<file path="src/rtl/fir_xifu_pkg.sv">
// Shared types for the X-interface scoreboard: per-slot state encoding and
// the status bundle (issued/committed/killed vectors) consumed by EX and WB.
package fir_xifu_pkg;

    // Upper bound on tracked IDs; status vectors are sized to this.
    localparam int unsigned MAX_ID = 16;

    typedef enum logic [1:0] {
        SLOT_FREE      = 2'd0,
        SLOT_ISSUED    = 2'd1,
        SLOT_COMMITTED = 2'd2,
        SLOT_KILLED    = 2'd3
    } slot_state_e;

    typedef struct packed {
        logic [MAX_ID-1:0] issued;
        logic [MAX_ID-1:0] committed;
        logic [MAX_ID-1:0] killed;
    } sb_status_t;

    // A slot whose commit decision is known and is waiting for writeback.
    function automatic logic is_resolved(slot_state_e s);
        return (s == SLOT_COMMITTED) || (s == SLOT_KILLED);
    endfunction

endpackage

</file>
<file path="src/rtl/fir_xifu_scoreboard_if.sv">
// Issue/commit handshake between decode/core (master) and the scoreboard
// (slave). Signal names keep the scoreboard-side direction suffixes.
interface fir_xifu_scoreboard_if #(
    parameter int unsigned ID_W = 2
) ();

    logic            issue_valid_i;
    logic [ID_W-1:0] issue_id_i;
    logic            issue_ready_o;
    logic            commit_valid_i;
    logic [ID_W-1:0] commit_id_i;
    logic            commit_kill_i;

    modport master (
        output issue_valid_i, issue_id_i,
        output commit_valid_i, commit_id_i, commit_kill_i,
        input  issue_ready_o
    );

    modport slave (
        input  issue_valid_i, issue_id_i,
        input  commit_valid_i, commit_id_i, commit_kill_i,
        output issue_ready_o
    );

endinterface

</file>
<file path="src/rtl/fir_xifu_scoreboard_slot.sv">
// One scoreboard entry: FREE -> ISSUED -> COMMITTED/KILLED -> FREE.
// Clear has priority over issue and commit; illegal requests are ignored
// and reported on err for the sticky flag in the top.
module fir_xifu_scoreboard_slot
    import fir_xifu_pkg::*;
(
    input  logic        clk_i,
    input  logic        rst_ni,
    input  logic        issue,       // accepted issue addressed to this slot
    input  logic        commit,      // (filtered) commit addressed to this slot
    input  logic        kill,
    input  logic        clear,
    output slot_state_e state,
    output slot_state_e state_next,
    output logic        err
);

    // State register.
    // NOTE: asynchronous active-low reset lives in the sensitivity list so the
    // slot drops to FREE without waiting for a clock edge.
    always_ff @(posedge clk_i or negedge rst_ni) begin
        if (!rst_ni) begin
            state <= SLOT_FREE;
        end else begin
            // NOTE: non-blocking assignment for flops; blocking here would
            // make simulation order-dependent against other always_ff blocks.
            state <= state_next;
        end
    end

    // Next-state and per-cycle error decode.
    always_comb begin
        // NOTE: defaults first so every path assigns every output and no
        // latch is inferred.
        state_next = state;
        err        = 1'b0;
        if (clear) begin
            if (is_resolved(state)) begin
                state_next = SLOT_FREE;
            end else begin
                err = 1'b1;
            end
        end else begin
            // issue is only ever asserted while the slot is FREE.
            if (issue) begin
                state_next = SLOT_ISSUED;
            end
            if (commit) begin
                if (issue || (state != SLOT_ISSUED)) begin
                    err = 1'b1;
                end else begin
                    state_next = kill ? SLOT_KILLED : SLOT_COMMITTED;
                end
            end
        end
    end

endmodule

</file>
<file path="src/rtl/fir_xifu_scoreboard.sv">
// X-interface instruction scoreboard: tracks NUM_ID in-flight IDs from issue
// through commit/kill to writeback retirement. Holds the per-ID slots, the
// outstanding counter, the sticky protocol-error flag and the optional
// duplicate-commit filter enabled by FIR_XIFU_SCOREBOARD_DUPFILT_EN.
module fir_xifu_scoreboard
    import fir_xifu_pkg::*;
#(
    parameter  int unsigned NUM_ID = 4,
    parameter  int unsigned ID_W   = (NUM_ID > 1) ? $clog2(NUM_ID) : 1,
    localparam int unsigned CNT_W  = $clog2(NUM_ID + 1)
) (
    input  logic                  clk_i,
    input  logic                  rst_ni,
    fir_xifu_scoreboard_if.slave  xif,
    input  logic [NUM_ID-1:0]     clear_i,
    output logic [NUM_ID-1:0]     issued_o,
    output logic [NUM_ID-1:0]     committed_o,
    output logic [NUM_ID-1:0]     killed_o,
    output logic [CNT_W-1:0]      outstanding_o,
    output logic                  full_o,
    output logic                  err_o
);

    slot_state_e       slot_state      [NUM_ID];
    slot_state_e       slot_state_next [NUM_ID];
    logic [NUM_ID-1:0] slot_err;
    logic              issue_ready;
    logic              issue_accept;
    logic              commit_eff;
    logic              commit_oob;
    logic [CNT_W-1:0]  count_next;
    logic [CNT_W-1:0]  count_q;
    logic              full_q;
    logic              err_q;
    sb_status_t        status;

`ifdef FIR_XIFU_SCOREBOARD_DUPFILT_EN
    logic            prev_commit_valid;
    logic [ID_W-1:0] prev_commit_id;

    // Remember last cycle's commit so a repeated strobe can be discarded.
    always_ff @(posedge clk_i or negedge rst_ni) begin
        if (!rst_ni) begin
            prev_commit_valid <= 1'b0;
            prev_commit_id    <= '0;
        end else begin
            prev_commit_valid <= xif.commit_valid_i;
            prev_commit_id    <= xif.commit_id_i;
        end
    end

    assign commit_eff = xif.commit_valid_i &
                        ~(prev_commit_valid && (prev_commit_id == xif.commit_id_i));
`else
    assign commit_eff = xif.commit_valid_i;
`endif

    // Ready reflects only the addressed slot's current state; IDs beyond
    // NUM_ID are never ready.
    always_comb begin
        issue_ready = 1'b0;
        for (int i = 0; i < int'(NUM_ID); i++) begin
            if (xif.issue_id_i == ID_W'(i)) begin
                issue_ready = (slot_state[i] == SLOT_FREE);
            end
        end
    end

    assign xif.issue_ready_o = issue_ready;
    assign issue_accept      = xif.issue_valid_i & issue_ready;
    assign commit_oob        = commit_eff && (32'(xif.commit_id_i) >= NUM_ID);

    for (genvar g = 0; g < int'(NUM_ID); g++) begin : g_slot
        fir_xifu_scoreboard_slot u_slot (
            .clk_i      (clk_i),
            .rst_ni     (rst_ni),
            .issue      (issue_accept && (xif.issue_id_i == ID_W'(g))),
            .commit     (commit_eff && (xif.commit_id_i == ID_W'(g))),
            .kill       (xif.commit_kill_i),
            .clear      (clear_i[g]),
            .state      (slot_state[g]),
            .state_next (slot_state_next[g]),
            .err        (slot_err[g])
        );
    end

    // Occupancy after this edge, so the registered count lines up with the
    // slot flags that become visible in the same cycle.
    always_comb begin
        count_next = '0;
        for (int i = 0; i < int'(NUM_ID); i++) begin
            if (slot_state_next[i] != SLOT_FREE) begin
                count_next = count_next + CNT_W'(1);
            end
        end
    end

    // Outstanding count, full flag and sticky error register.
    always_ff @(posedge clk_i or negedge rst_ni) begin
        if (!rst_ni) begin
            count_q <= '0;
            full_q  <= 1'b0;
            err_q   <= 1'b0;
        end else begin
            count_q <= count_next;
            full_q  <= (count_next == CNT_W'(NUM_ID));
            err_q   <= err_q | (|slot_err) | commit_oob;
        end
    end

    // Decode registered slot states into the status bundle.
    always_comb begin
        status = '0;
        for (int i = 0; i < int'(NUM_ID); i++) begin
            status.issued[i]    = (slot_state[i] != SLOT_FREE);
            status.committed[i] = is_resolved(slot_state[i]);
            status.killed[i]    = (slot_state[i] == SLOT_KILLED);
        end
    end

    assign issued_o      = status.issued[NUM_ID-1:0];
    assign committed_o   = status.committed[NUM_ID-1:0];
    assign killed_o      = status.killed[NUM_ID-1:0];
    assign outstanding_o = count_q;
    assign full_o        = full_q;
    assign err_o         = err_q;

endmodule

</file>
<file path="src/flat_wrapper.sv">
// flat-port wrapper written by rule: the top's interface ports become plain ports
module fir_xifu_scoreboard_flat import fir_xifu_pkg::*;
#(
    parameter  int unsigned NUM_ID = 4,
    parameter  int unsigned ID_W   = (NUM_ID > 1) ? $clog2(NUM_ID) : 1,
    localparam int unsigned CNT_W  = $clog2(NUM_ID + 1)
)
  (clk_i, rst_ni, clear_i, issued_o, committed_o, killed_o, outstanding_o, full_o, err_o, xif_issue_valid_i, xif_issue_id_i, xif_commit_valid_i, xif_commit_id_i, xif_commit_kill_i, xif_issue_ready_o);
  fir_xifu_scoreboard_if #(.ID_W(ID_W)) xif_i ();
  input  logic clk_i;
  input  logic rst_ni;
  input  logic [NUM_ID-1:0] clear_i;
  output logic [NUM_ID-1:0] issued_o;
  output logic [NUM_ID-1:0] committed_o;
  output logic [NUM_ID-1:0] killed_o;
  output logic [CNT_W-1:0] outstanding_o;
  output logic full_o;
  output logic err_o;
  input wire logic [$bits(xif_i.issue_valid_i)-1:0] xif_issue_valid_i;
  input wire logic [$bits(xif_i.issue_id_i)-1:0] xif_issue_id_i;
  input wire logic [$bits(xif_i.commit_valid_i)-1:0] xif_commit_valid_i;
  input wire logic [$bits(xif_i.commit_id_i)-1:0] xif_commit_id_i;
  input wire logic [$bits(xif_i.commit_kill_i)-1:0] xif_commit_kill_i;
  output wire logic [$bits(xif_i.issue_ready_o)-1:0] xif_issue_ready_o;
  assign xif_i.issue_valid_i = xif_issue_valid_i;
  assign xif_i.issue_id_i = xif_issue_id_i;
  assign xif_i.commit_valid_i = xif_commit_valid_i;
  assign xif_i.commit_id_i = xif_commit_id_i;
  assign xif_i.commit_kill_i = xif_commit_kill_i;
  assign xif_issue_ready_o = xif_i.issue_ready_o;
  fir_xifu_scoreboard #(.NUM_ID(NUM_ID), .ID_W(ID_W)) u_core (.clk_i(clk_i), .rst_ni(rst_ni), .xif(xif_i), .clear_i(clear_i), .issued_o(issued_o), .committed_o(committed_o), .killed_o(killed_o), .outstanding_o(outstanding_o), .full_o(full_o), .err_o(err_o));
endmodule
</file>
<file path="config.mk">
export PLATFORM = ihp-sg13g2
export DESIGN_NAME = fir_xifu_scoreboard_flat
export DESIGN_NICKNAME = d
export VERILOG_FILES = /design/src/rtl/fir_xifu_pkg.sv /design/src/rtl/fir_xifu_scoreboard_if.sv /design/src/rtl/fir_xifu_scoreboard_slot.sv /design/src/rtl/fir_xifu_scoreboard.sv /design/src/flat_wrapper.sv
export SDC_FILE = /design/constraint.sdc
export NUM_CORES = 1
export LEC_CHECK = 0
export ABC_AREA = 1
export BUFFER_PORTS_ARGS = -buffer_cell sg13g2_buf_2
export CORE_AREA = 25 25 88 91
export DETAILED_ROUTE_END_ITERATION = 6
export DIE_AREA = 0 0 113 116
export GPL_ROUTABILITY_DRIVEN = 0
export GPL_TIMING_DRIVEN = 0
export HOLD_SLACK_MARGIN = 0.08
export PLACE_DENSITY = 0.66
export SYNTH_ARGS = -nofsm -noshare
export SYNTH_HDL_FRONTEND = slang
export SYNTH_SLANG_ARGS = --single-unit
</file>
<file path="constraint.sdc">
create_clock -name clk_i -period 1.29 [get_ports clk_i]
set_input_delay 0.258 -clock clk_i [delete_from_list [all_inputs] [get_ports clk_i]]
set_output_delay 0.258 -clock clk_i [all_outputs]
set_load 0.1 [all_outputs]
</file>
Word level (Yosys, flattened, before mapping)
Cells that the tools add are included.
{"block": "word_totals", "output_inout_bits": 18, "reg_bits": 13, "in_bits": 13}
{"block": "op_classes", "add_sub_neg": 3, "bitwise_logic": 2, "eq_ne": 19, "muxes": 45, "reduce_logical": 31}
{"op": "$mux W2", "n": 20}
{"op": "$eq A2 B2 Y1 const B", "n": 12}
{"op": "$mux W1", "n": 22}
{"op": "$reduce_bool A2 Y1", "n": 8}
{"op": "$logic_not A2 Y1", "n": 6}
{"op": "$mux W3", "n": 3}
{"op": "$logic_and A1 B1 Y1", "n": 8}
{"op": "$logic_or A1 B1 Y1", "n": 8}
{"op": "$ne A2 B1 Y1 const B", "n": 4}
{"op": "$add A3 B1 Y3 const B", "n": 2}
{"op": "$eq A2 B1 Y1 const B", "n": 2}
{"op": "$reduce_or A4 Y1", "n": 1}
{"op": "$eq A3 B3 Y1 const B", "n": 1}
{"op": "$add A1 B1 Y2 const B", "n": 1}
{"op": "$and A1 B1 Y1", "n": 1}
{"op": "$or A1 B1 Y1", "n": 1}

Logic depth before layout (Yosys ltp)
Gate-level depths: netlist of run 1.
{"block": "depth", "word_depth": 20, "mapped_depth": 15, "depth_no_buf": 15}

By module
From an unflattened synthesis of run 1, not the netlist that was laid out.
{"block": "unflattened", "cells_unflattened": 151, "area_unflattened_um2": 1691.0}
{"mod": "fir_xifu_scoreboard_slot", "instances": 4, "seq_area_each_um2": 98.0, "cells_per_inst": 19, "area_each_um2": 235.9}
{"mod": "fir_xifu_scoreboard", "instances": 1, "seq_area_each_um2": 196.0, "cells_per_inst": 75, "area_each_um2": 747.5}

Worst setup path before layout of run 1
OpenSTA, ideal clock, no wires.
{"block": "synth_path", "kind": "reg-to-reg", "start": "register u_core.g_slot[1].u_slot.state[1]", "end": "register u_core.count_q[1] (netlist: u_core.outstanding_o[1])", "t_arrival_ns": 1.435, "slack_ns": -0.262, "synth_period_minus_slack_ns": 1.552, "required_ns": 1.172, "setup_time_ns": 0.118, "path_stages_with_launch": 15, "n_path_buf": 0, "cell_sequence": "dfrbpq_1 inv_2 nand2_2 nor2_1 nor2_1 nand2_2 nand3_1 nand2_2 a21oi_1 nand2_2 nand2_2 nand2_2 nand2_2 nand3_1 nand2_1"}
{"block": "synth_via", "elab_chain_cells": 18, "word_cells_on_any_way": 45, "classes_between": "3 x add/sub; 3 x eq/ne; 24 x mux; 1 x bitwise; 14 x reduce/logical"}
{"item": "start, declared", "line_no": "fir_xifu_scoreboard_slot.sv:13", "rtl": "output slot_state_e state,"}
{"item": "start signal, assigned", "line_no": "fir_xifu_scoreboard_slot.sv:27", "rtl": "state <= state_next;"}
{"item": "$logic_not A2 Y1 *", "line_no": "fir_xifu_scoreboard.sv:64", "rtl": "issue_ready = (slot_state[i] == SLOT_FREE);"}
{"item": "$mux W1 * (3 in a row)", "line_no": "fir_xifu_scoreboard.sv:63", "rtl": "if (xif.issue_id_i == ID_W'(i)) begin"}
{"item": "via xif_issue_ready_o", "line_no": "flat_wrapper.sv:24", "rtl": "output wire logic [$bits(xif_i.issue_ready_o)-1:0] xif_issue_ready_o;"}
{"item": "$and A1 B1 Y1 *", "line_no": "fir_xifu_scoreboard.sv:70", "rtl": "assign issue_accept = xif.issue_valid_i & issue_ready;"}
{"item": "$logic_and A1 B1 Y1", "line_no": "fir_xifu_scoreboard.sv:77", "rtl": ".issue (issue_accept && (xif.issue_id_i == ID_W'(g))),"}
{"item": "$mux W2 / $logic_or A1 B1 Y1 (equally long branches)", "line_no": "fir_xifu_scoreboard_slot.sv:45, fir_xifu_scoreboard_slot.sv:49"}
{"item": "$mux W2", "line_no": "fir_xifu_scoreboard_slot.sv:49", "rtl": "if (issue || (state != SLOT_ISSUED)) begin"}
{"item": "$mux W2", "line_no": "fir_xifu_scoreboard_slot.sv:48", "rtl": "if (commit) begin"}
{"item": "[2 not listed]"}
{"item": "$mux W1", "line_no": "fir_xifu_scoreboard.sv:92", "rtl": "if (slot_state_next[i] != SLOT_FREE) begin"}
{"item": "$add A1 B1 Y2", "line_no": "fir_xifu_scoreboard.sv:93", "rtl": "count_next = count_next + CNT_W'(1);"}
{"item": "$mux W3", "line_no": "fir_xifu_scoreboard.sv:92"}
{"item": "$add A3 B1 Y3", "line_no": "fir_xifu_scoreboard.sv:93"}
{"item": "$mux W3", "line_no": "fir_xifu_scoreboard.sv:92"}
{"item": "$add A3 B1 Y3", "line_no": "fir_xifu_scoreboard.sv:93"}
{"item": "$mux W3 *", "line_no": "fir_xifu_scoreboard.sv:92"}
{"item": "via u_core.count_next[1]", "line_no": "fir_xifu_scoreboard.sv:31", "rtl": "logic [CNT_W-1:0] count_next;"}
{"item": "end signal, assigned", "line_no": "fir_xifu_scoreboard.sv:105", "rtl": "count_q <= count_next;"}
{"item": "end, declared", "line_no": "fir_xifu_scoreboard.sv:32", "rtl": "logic [CNT_W-1:0] count_q;"}
Mark *: on every way through the listed nets, which the timed path passes. The rest lies on a longest branch.

Final worst setup path of run 1
{"block": "layout_path", "start": "register u_core.g_slot[2].u_slot.state[1]", "end": "register u_core.count_q[1] (netlist: u_core.outstanding_o[1])"}
{"block": "layout_via", "elab_chain_cells": 17, "word_cells_on_any_way": 44, "classes_between": "3 x add/sub; 3 x eq/ne; 23 x mux; 1 x bitwise; 14 x reduce/logical"}
{"item": "start, declared", "line_no": "fir_xifu_scoreboard_slot.sv:13"}
{"item": "start signal, assigned", "line_no": "fir_xifu_scoreboard_slot.sv:27"}
{"item": "$logic_not A2 Y1", "line_no": "fir_xifu_scoreboard.sv:64"}
{"item": "$mux W1 (2 in a row)", "line_no": "fir_xifu_scoreboard.sv:63"}
{"item": "$and A1 B1 Y1", "line_no": "fir_xifu_scoreboard.sv:70"}
{"item": "$logic_and A1 B1 Y1", "line_no": "fir_xifu_scoreboard.sv:77"}
{"item": "$mux W2 / $logic_or A1 B1 Y1 (equally long branches)", "line_no": "fir_xifu_scoreboard_slot.sv:45, fir_xifu_scoreboard_slot.sv:49"}
{"item": "$mux W2", "line_no": "fir_xifu_scoreboard_slot.sv:49"}
{"item": "$mux W2", "line_no": "fir_xifu_scoreboard_slot.sv:48"}
{"item": "$mux W2", "line_no": "fir_xifu_scoreboard_slot.sv:37", "rtl": "if (clear) begin"}
{"item": "$reduce_bool A2 Y1", "line_no": "fir_xifu_scoreboard.sv:92"}
{"item": "$mux W1", "line_no": "fir_xifu_scoreboard.sv:92"}
{"item": "$add A1 B1 Y2", "line_no": "fir_xifu_scoreboard.sv:93"}
{"item": "$mux W3", "line_no": "fir_xifu_scoreboard.sv:92"}
{"item": "$add A3 B1 Y3", "line_no": "fir_xifu_scoreboard.sv:93"}
{"item": "$mux W3", "line_no": "fir_xifu_scoreboard.sv:92"}
{"item": "$add A3 B1 Y3", "line_no": "fir_xifu_scoreboard.sv:93"}
{"item": "$mux W3 *", "line_no": "fir_xifu_scoreboard.sv:92"}
{"item": "via u_core.count_next[1]", "line_no": "fir_xifu_scoreboard.sv:31"}
Marked as above.

==> results of run 1 <==
==> kinds of logic after synthesis <==
kind of cell / share of synthesized area [%]
simple gates: 37.3
xor+xnor: 0.899
compound gates: 11.2
flops: 36.4
buf+inv: 14.2
==> cell usage after synthesis <==
cell type	n	area share, %
nor2_2	2	1.3
a22oi_1	6	4.0
buf_1	5	2.2
inv_1	18	6.1
inv_4	4	2.7
a21oi_1	4	2.2
nand2_1	20	9.0
a221oi_1	1	0.90
nand4_1	1	0.67
dfrbpq_1	12	36
or2_2	1	0.67
inv_2	7	3.1
nor4_2	1	1.3
nor3_2	1	1.0
o21ai_1	4	2.2
nand3b_1	1	0.79
a21oi_2	2	1.8
nor2_1	9	4.0
nand3_1	7	3.9
xor2_1	1	0.90
and2_1	1	0.56
nand2_2	19	13
nor3_1	2	1.1
==> timing repair <==
item,CTS,global route
setup buffers,0,13
gates resized for setup,0,6
endpoints found under the setup margin,0,3
==> layout make-up <==
cell class / count / area [um2] / share of cell area, %
plain buffers: 5 / 36.3 / 1.75
clock buffers: 4 / 34.5 / 1.66
inverters: 29 / 203 / 9.79
multi-input cells: 83 / 818 / 39.4
flip-flops and latches: 12 / 602 / 29.0
repair buffers: 45 / 381 / 18.4
==> metrics by stage <==
step	hold WS, ns	utilization, %	cells
detailed placement	0.322	48.1	161
finish	0.266	51.8	178
floorplan	0.310	-	129
CTS	0.260	49.0	165
global route	0.254	51.8	178
global placement	0.325	47.8	159
==> where the power goes <==
part	total (mW)	switching (mW)	internal, mW
registers	0.532	0.00884	0.524
logic	0.252	0.182	0.0706
clock network	0.133	0.0773	0.0553
==> worst reg2reg max path: stages, from the launching register on <==
cell and delay [ns]:
dfrbpq_2 0.22, inv_4 0.03, nand2_2 0.06, nor2_2 0.07, nor2_2 0.05, nand2_2 0.05
nand2_2 0.06, o21ai_1 0.16, a21oi_2 0.14, inv_2 0.06, nand3_1 0.09, nand3_1 0.06
nand2_1 0.05, nand2_1 0.03
==> state kept, by name, indices dropped and copies added (netlist names) <==
signal	count
u_core.err_o	1
u_core.outstanding_o	3
u_core.g_slot.u_slot.state	8
==> per-layer routing <==
metal / vias up / track usage [%] / wire length, um
Metal1: 509 / - / -
Metal2: 411 / 9.04 / 2030
Metal3: 22 / 5.57 / 1580
Metal4: 0 / 0 / 88
Metal5: - / 0 / 0
==> path summary, 6_finish.rpt <==
path | end | slack (ns) | cells past startpoint
max | u_core.outstanding_o[1] | 0.05 | 13
min | u_core.g_slot[3].u_slot.state[1] | 0.27 | 2
min in group asynchronous | u_core.g_slot[3].u_slot.state[1] | 0.40 | 2
max in group asynchronous | u_core.g_slot[3].u_slot.state[0] | 0.73 | 2
max reg2reg | u_core.outstanding_o[1] | 0.05 | 13
min reg2reg | u_core.err_o | 0.35 | 2
==> reports/results.ini, run 1 <==
[clock_network]
cts_sinks = 12
clk_pin_slew_worst_paths_ns = 0.07
clk_path_buf_depth = 2
cts_tree = built
clk_latency_ns = 0.17
holdBufCountCts = 0
numCtsBuffers = 3
htreeDepth = 1
root_buffer = buf_2

[floorplan]
start_util_pct = 40.3
taps = 0
die_area_mm2 = 0.0131
ios = 31
fp.coreArea_mm2 = 0.00401
chipWidth_um = 113
rows = 17
die-height_um = 116

[logic_synthesis]
synth_warnings = 1
synth_area_mm2 = 0.00161
ys_ff_latch = 12
netlist_instances = 129
ys_seq_area_share_pct = 36.4
synth_nets = 142
syn_area_per_cell_um2 = 12.5
ys_types = 23

[worst_setup_path]
path_delay_family = simple AND/OR/NAND/NOR gates
arrival_ns = 1.29
required_ns = 1.35
worst_path_largest_cell_delay_ns = 0.22
start_kind = flop
crit_path_frequent_cell = nand2_2
crit_start = u_core.g_slot[2].u_slot.state[1]
endpoint_kind = flop
critPathBufInv = 2
cp_slowest_cell = dfrbpq_2
regToRegStartpoint = u_core.g_slot[2].u_slot.state[1]
crit_chain = inv_4, nand2_2, nor2_2, nor2_2, nand2_2, nand2_2, o21ai_1, a21oi_2, inv_2, nand3_1, nand3_1, nand2_1, nand2_1
cp_max_fo = 4
path_class = reg -> reg

[route]
drt_iter0_markers = 67
wl_per_cell_um = 20.7
wirelength_um = 3690
vias = 942
avgViaCountPerCell = 5.29
drc_errors = 0
drtAntennaViolNets = 0
dr.pass1.iters = 4

[layout]
layout_commonest_cell = buf_2
nets = 192
num_antenna_cells = 0
drive_gt1_share_pct = 46.6
fin_area_mm2 = 0.00208
nFillCells = 257
final_cell_mix = buf_2, buf_1, nand2_1
area_delta_synth_final_pct = 28.5

[grt]
grt_overflow_total = 0
track_usage_pct = 3.57
grt_pass1_vias = 869
antenna_found_initial = 0
grt_first_pass_wirelength_um = 5180
grt_max_degree = 9

[placed_design]
port_buffers = 30
place_area_mm2 = 0.00193
detailed_place_hpwl_um = 2950
pre_cts_slack_ns = -0.0516

[sta]
setup_tns_ns = 0
max-slew-margin-rel_pct = 89.8
fin_ws_ns = 0.0530
finalHoldViolations = 0
drv_fanout = 0
clock.fmax_mhz = 808
timing_max_transition_violations_final = 0
finClkSkew_ns = 0.00408
setup_violations = 0
period_share_pct = 95.9
worst_pin_slew_ns = 0.255
min_period_ns = 1.24

[worst_hold_path]
min_from = clear_i[3]
hold_class = in -> reg

[power]
leakage_nw = 129
ir_drop_v = 0.00343
totalPowerFinal_uw = 918
power.density_mw_per_mm2 = 442

[status]
outcome = completed

[run]
maxCapViolations = 0

No activity file was read; power rests on OpenSTA's default activity.
==> run 2: changes to the inputs <==
--- a/config.mk
+++ b/config.mk
@@ -13,7 +13,7 @@
 export GPL_ROUTABILITY_DRIVEN = 0
 export GPL_TIMING_DRIVEN = 0
 export HOLD_SLACK_MARGIN = 0.08
-export PLACE_DENSITY = 0.66
+export PLACE_DENSITY = 0.77
 export SYNTH_ARGS = -nofsm -noshare
 export SYNTH_HDL_FRONTEND = slang
 export SYNTH_SLANG_ARGS = --single-unit
==> run 2 against run 1 <==
Net effect: global-route usage increased by 0.24 points; cell area increased by 0.26%; sequential share of layout area decreased by 0.076 points; clock power about the same; core utilization increased by 0.14 points; clock skew about the same; clock-buffer cell count unchanged; largest power group unchanged.
==> reports/results.ini, run 2 (same netlist as run 1, synthesis figures left out) <==
[sta]
finalHoldViolations = 0  ; unchanged
fin_ws_ns = 0.0835  ; +0.0304 ns
period_share_pct = 93.5  ; -2.4 points
finClkSkew_ns = 0.00443  ; +0.000348 ns
setup_violations = 0  ; unchanged
clock.fmax_mhz = 829  ; +2.5%
drv_fanout = 0  ; unchanged
worst_pin_slew_ns = 0.244  ; -0.0109 ns
max-slew-margin-rel_pct = 90.3  ; +0.43 points
min_period_ns = 1.21  ; -0.0304 ns
timing_max_transition_violations_final = 0  ; unchanged

[clock_network]
cts_tree = built
clk_pin_slew_worst_paths_ns = 0.07  ; about the same
clk_path_buf_depth = 2  ; unchanged
root_buffer = buf_2
cts_sinks = 12  ; unchanged
clk_latency_ns = 0.17  ; about the same
numCtsBuffers = 3  ; unchanged
htreeDepth = 1  ; unchanged

[worst_hold_path]
hold_class = in -> reg
holdPathStages = 2  ; unchanged

[grt]
track_usage_pct = 3.81  ; +0.24 points
grt_max_degree = 9  ; unchanged
antenna_found_initial = 0  ; unchanged
grt_pass1_vias = 870  ; +0.12%
grt_overflow_total = 0  ; unchanged
grt_first_pass_wirelength_um = 5540  ; +7.0%

[power]
power.share.clock_pct = 14.3  ; -0.2 points
switching_share_pct = 29.2  ; +0.037 points
pwr-share-comb_pct = 27.9  ; +0.4 points
internal_power_uw = 651  ; +0.17%
totalPowerFinal_uw = 920  ; +0.22%
power.density_mw_per_mm2 = 442  ; about the same
leakage_nw = 132  ; +1.9%
seqPwrFrac_pct = 57.8  ; -0.2 points
ir_drop_v = 0.00424  ; +24%
p_sw_uw = 269  ; +0.35%

[worst_setup_path]
arrival_ns = 0.95  ; -0.34 ns
endpoint_kind = output pin
critPathBufInv = 3  ; +1
crit_cells = 7  ; -6
cp_max_fo = 4  ; unchanged
worst-r2r-setup-slack_ns = 0.08  ; +0.03 ns
r2r_cells = 14  ; +1
cp_slowest_cell = buf_2
r2r_end = u_core.outstanding_o[0]
crit_chain = inv_2, nand2_2, nor2_2, nor2_2, nand2_2, buf_1, buf_2
worst_path_largest_cell_delay_ns = 0.22  ; about the same
start_kind = flop
endpoint = xif_issue_ready_o
regToRegStartpoint = u_core.g_slot[1].u_slot.state[0]
crit_start = u_core.g_slot[1].u_slot.state[0]
path_delay_family = buffers and inverters
path_class = reg -> out
required_ns = 1.03  ; -0.32 ns

[floorplan]
ios = 31  ; unchanged
fp.coreArea_mm2 = 0.00401  ; unchanged
start_util_pct = 40.3  ; unchanged
die_area_mm2 = 0.0131  ; unchanged
taps = 0  ; unchanged
die-height_um = 116  ; unchanged
chipWidth_um = 113  ; unchanged
rows = 17  ; unchanged

[layout]
final_cell_mix = buf_2, buf_1, nand2_1
area_delta_synth_final_pct = 28.9
nFillCells = 246  ; -4.3%
layout_commonest_cell = buf_2
num_antenna_cells = 0  ; unchanged
largest_reg_flops = 8  ; unchanged
final_cells = 180  ; +1.1%
nets = 194  ; +1.0%
drive_gt1_share_pct = 46.7  ; about the same
final_util_pct = 51.9  ; +0.14 points
max_flop_register = u_core.g_slot.u_slot.state
fin_area_mm2 = 0.00208  ; +0.26%

[route]
wirelength_um = 3790  ; +2.6%
drc_errors = 0  ; unchanged
dr.pass1.iters = 4  ; unchanged
avgViaCountPerCell = 5.31  ; +0.36%
wl_per_cell_um = 21.0  ; +1.5%
vias = 956  ; +1.5%
drt_iter0_markers = 95  ; +42%
drtAntennaViolNets = 0  ; unchanged

[status]
outcome = completed

[placed_design]
place_inst = 161  ; unchanged
port_buffers = 30  ; unchanged
detailed_place_hpwl_um = 3020  ; +2.3%
place_area_mm2 = 0.00193  ; unchanged
pre_cts_slack_ns = -0.0637  ; -0.0121 ns

[run]
maxCapViolations = 0  ; unchanged

==> run 2: changes by cell type in the layout (fill, tap and decap cells not counted), sizes merged <==
cell,before,now
buf,54,56
==> run 2: cell type report <==
class	count	area [um2]	area share (%)
Multi-Input combinational cell	83	818	39.3
Sequential cell	12	602	28.9
Timing Repair Buffer	47	397	19.1
Inverter	29	192	9.24
Buffer	5	36.3	1.74
Clock buffer	4	34.5	1.66
==> run 2: metrics by stage <==
step	hold slack, ns	TNS [ns]
final	0.275	0
after global routing	0.261	-0.0389
after CTS	0.267	0
after detailed placement	0.317	-0.164
after global placement	0.317	-0.0262
after floorplan	0.310	-0.748
==> run 2: worst register-to-register path, stage delays in order (launching register included) <==
cell	delay, ns
dfrbpq_2	0.20
inv_2	0.04
nand2_2	0.07
nor2_2	0.07
nor2_2	0.04
nand2_2	0.06
nand3_1	0.09
nand2_2	0.06
nand2_2	0.06
nand2_2	0.04
nand2_2	0.09
nand2_2	0.05
nand2_2	0.05
nand2_2	0.05
xor2_1	0.10
==> run 2: what timing repair did <==
| action | CTS | global route |
|---|---|---|
| setup buffers | 0 | 15 |
| setup endpoints to repair | 0 | 3 |
| gates resized for setup | 0 | 3 |
| hold buffers | 0 | 0 |
==> run 2: worst min-delay path by stage <==
stage                                  endpoint                             start
2_1_floorplan  u_core.g_slot[3].u_slot.state[1]  u_core.g_slot[3].u_slot.state[0]
3_3_place_gp                       u_core.err_o                      u_core.err_o
3_5_place_dp                       u_core.err_o                      u_core.err_o
4_1_cts        u_core.g_slot[3].u_slot.state[1]                        clear_i[3]
5_1_grt        u_core.g_slot[3].u_slot.state[1]                        clear_i[3]
6_report       u_core.g_slot[3].u_slot.state[1]                        clear_i[3]
==> run 2: metal layers <==
layer	vias up	part of all wire (%)	global-route usage [%]	wire, um
Metal4	0	5.5	0	210
Metal5	-	0	0	0
Metal2	405	54	9.81	2060
Metal3	41	40	5.82	1520
Metal1	510	-	-	-
==> run 2: power by group through the flow <==
stage / clock [mW] / sequential (mW) / combinational, mW
after floorplan: 0 / 0.577 / 0.142
after global placement: 0 / 0.540 / 0.234
after detailed placement: 0 / 0.542 / 0.241
after CTS: 0.140 / 0.531 / 0.242
after global routing: 0.155 / 0.531 / 0.275
final: 0.131 / 0.531 / 0.257
==> run 3: changes to the inputs <==
--- a/config.mk
+++ b/config.mk
@@ -8,6 +8,7 @@
 export ABC_AREA = 1
 export BUFFER_PORTS_ARGS = -buffer_cell sg13g2_buf_2
 export CORE_AREA = 25 25 88 91
+export CTS_BUF_LIST = sg13g2_buf_4
 export DETAILED_ROUTE_END_ITERATION = 6
 export DIE_AREA = 0 0 113 116
 export GPL_ROUTABILITY_DRIVEN = 0
==> run 3 against run 2 <==
Net effect: combinational power fell by 2%; register-to-register slack better by 0.02 ns; flip-flop and latch count unchanged; non-clock buffer count decreased by 3; via count shrank 2.5%; first-iteration DRC count down 15%; core utilization fell by 0.23 points; critical path depth grew 1; sequential share of layout area grew 0.13 points; cell area shrank 0.44%; critical endpoint is now u_core.outstanding_o[0]; largest cell class unchanged; highest routed layer unchanged.
==> reports/results.ini, run 3 (same netlist as run 1, synthesis figures left out) <==
[status]
outcome = completed

[grt]
metal2_usage_pct = 10.1  ; +0.25 points
metal3_usage_pct = 5.88  ; +0.056 points
antenna_found_initial = 0  ; unchanged
grt_use_metal4_pct = 0  ; unchanged
grt_first_pass_wirelength_um = 5610  ; +1.3%
grt_max_degree = 9  ; unchanged
grt_pass1_vias = 877  ; +0.80%
grt.busiest_layer = Metal2
grt_overflow_total = 0  ; unchanged
track_usage_pct = 3.88  ; +0.070 points

[clock_network]
htreeDepth = 1  ; unchanged
cts_sinks = 12  ; unchanged
numCtsBuffers = 3  ; unchanged
root_buffer = buf_4
clk_latency_ns = 0.17  ; about the same
holdBufCountCts = 0  ; unchanged
clk_path_buf_depth = 2  ; unchanged
cts_tree = built
clk_pin_slew_worst_paths_ns = 0.04  ; -0.03 ns

[route]
wl_per_cell_um = 20.8  ; -1.3%
vias = 932  ; -2.5%
drc_errors = 0  ; unchanged
avgViaCountPerCell = 5.27  ; -0.86%
dr.pass1.iters = 4  ; unchanged
drt_iter0_markers = 81  ; -15%
drtAntennaViolNets = 0  ; unchanged
wirelength_um = 3680  ; -2.9%

[worst_setup_path]
crit_start = xif_commit_id_i[0]
worst-r2r-setup-slack_ns = 0.1  ; +0.02 ns
arrival_ns = 1.24  ; +0.29 ns
regToRegStartpoint = u_core.g_slot[0].u_slot.state[0]
start_kind = input pin
cp_max_fo = 4  ; unchanged
path_class = in -> reg
required_ns = 1.34  ; +0.31 ns
endpoint_kind = flop

[layout]
nets = 191  ; -1.5%
final_cells = 177  ; -1.7%
drive_gt1_share_pct = 46.9  ; +0.23 points
num_antenna_cells = 0  ; unchanged
layout_commonest_cell = buf_2
max_flop_register = u_core.g_slot.u_slot.state
area_delta_synth_final_pct = 28.3
largest_reg_flops = 8  ; unchanged
final_cell_mix = buf_2, nand2_1, nand2_2, inv_1, buf_1

[worst_hold_path]
min_from = clear_i[3]
hold_class = in -> reg

[floorplan]
die-height_um = 116  ; unchanged
fp.coreArea_mm2 = 0.00401  ; unchanged
rows = 17  ; unchanged
ios = 31  ; unchanged
chipWidth_um = 113  ; unchanged
start_util_pct = 40.3  ; unchanged
die_area_mm2 = 0.0131  ; unchanged
taps = 0  ; unchanged

[sta]
drv_fanout = 0  ; unchanged
setup_violations = 0  ; unchanged
finClkSkew_ns = 0.00330  ; -0.00113 ns
min_period_ns = 1.19  ; -0.0150 ns
period_share_pct = 92.4  ; -1.2 points
worst_pin_slew_ns = 0.255  ; +0.0111 ns
finalHoldViolations = 0  ; unchanged
clock.fmax_mhz = 839  ; +1.3%
max-slew-margin-rel_pct = 89.8  ; -0.44 points
timing_max_transition_violations_final = 0  ; unchanged

[placed_design]
place_inst = 161  ; unchanged
port_buffers = 30  ; unchanged
detailed_place_hpwl_um = 3020  ; unchanged

[run]
maxCapViolations = 0  ; unchanged

[power]
totalPowerFinal_uw = 956  ; +4.0%
leakage_nw = 133  ; +1.2%
ir_drop_v = 0.00417  ; -1.8%
power.density_mw_per_mm2 = 462  ; +4.5%

[run 3: cell types whose count changed in the layout (fill, tap and decap cells not counted)]
cell	previous run	this run
buf_4	0	3
buf_2	34	30
inv_1	18	19
buf_1	22	19
[run 3: path summary, 6_finish.rpt]
| path | to | depth (start not counted) |
|---|---|---|
| min in group asynchronous | u_core.g_slot[3].u_slot.state[1] | 2 |
| max in group asynchronous | u_core.g_slot[0].u_slot.state[1] | 2 |
| min reg2reg | u_core.err_o | 2 |
| max | u_core.outstanding_o[0] | 8 |
| max reg2reg | u_core.outstanding_o[0] | 14 |
| min | u_core.g_slot[3].u_slot.state[1] | 2 |
[run 3: stage by stage]
step                      worst slack, ns  utilization, %  area (um2)  hold slack (ns)  TNS [ns]
after detailed placement          -0.0637            48.1        1930            0.317    -0.164
after global routing              -0.0118            51.7        2070            0.276   -0.0118
after floorplan                    -0.251               -        1640            0.310    -0.748
after CTS                          0.0763            49.4        1980            0.270         0
final                              0.0985            51.7        2070            0.279         0
after global placement            -0.0130            47.8        1920            0.317   -0.0262
[run 3: power breakdown]
group | switching [mW] | internal (mW) | total (mW)
registers | 0.00792 | 0.527 | 0.535
logic | 0.182 | 0.0687 | 0.251
clock network | 0.0821 | 0.0880 | 0.170
total | 0.272 | 0.684 | 0.956
[run 3: timing repair]
item	CTS	global route
setup buffers	0	12
gates resized for setup	0	3
endpoints found under the setup margin	0	3
endpoints found under the hold margin	0	0
[run 3: layer usage]
| metal | up-vias | routed length [um] |
|---|---|---|
| Metal5 | - | 0 |
| Metal4 | 0 | 135 |
| Metal3 | 32 | 1520 |
| Metal2 | 395 | 2030 |
| Metal1 | 505 | - |
[run 3: cell type report]
| class | instances | area [um2] |
|---|---|---|
| repair buffers | 44 | 374 |
| clock buffers | 3 | 43.5 |
| clock inverters | 1 | 5.44 |
| flip-flops and latches | 12 | 602 |
| plain buffers | 5 | 36.3 |
| multi-input cells | 83 | 818 |
| inverters | 29 | 192 |
| fillers | 242 | 1940 |
[run 3: critical path, stage by stage]
cell and delay (ns):
buf_2 0.07, nand3b_1 0.20, nor3_1 0.15, o21ai_1 0.12, a21oi_2 0.14, nand3_1 0.13, nand2_2 0.06, xor2_1 0.10
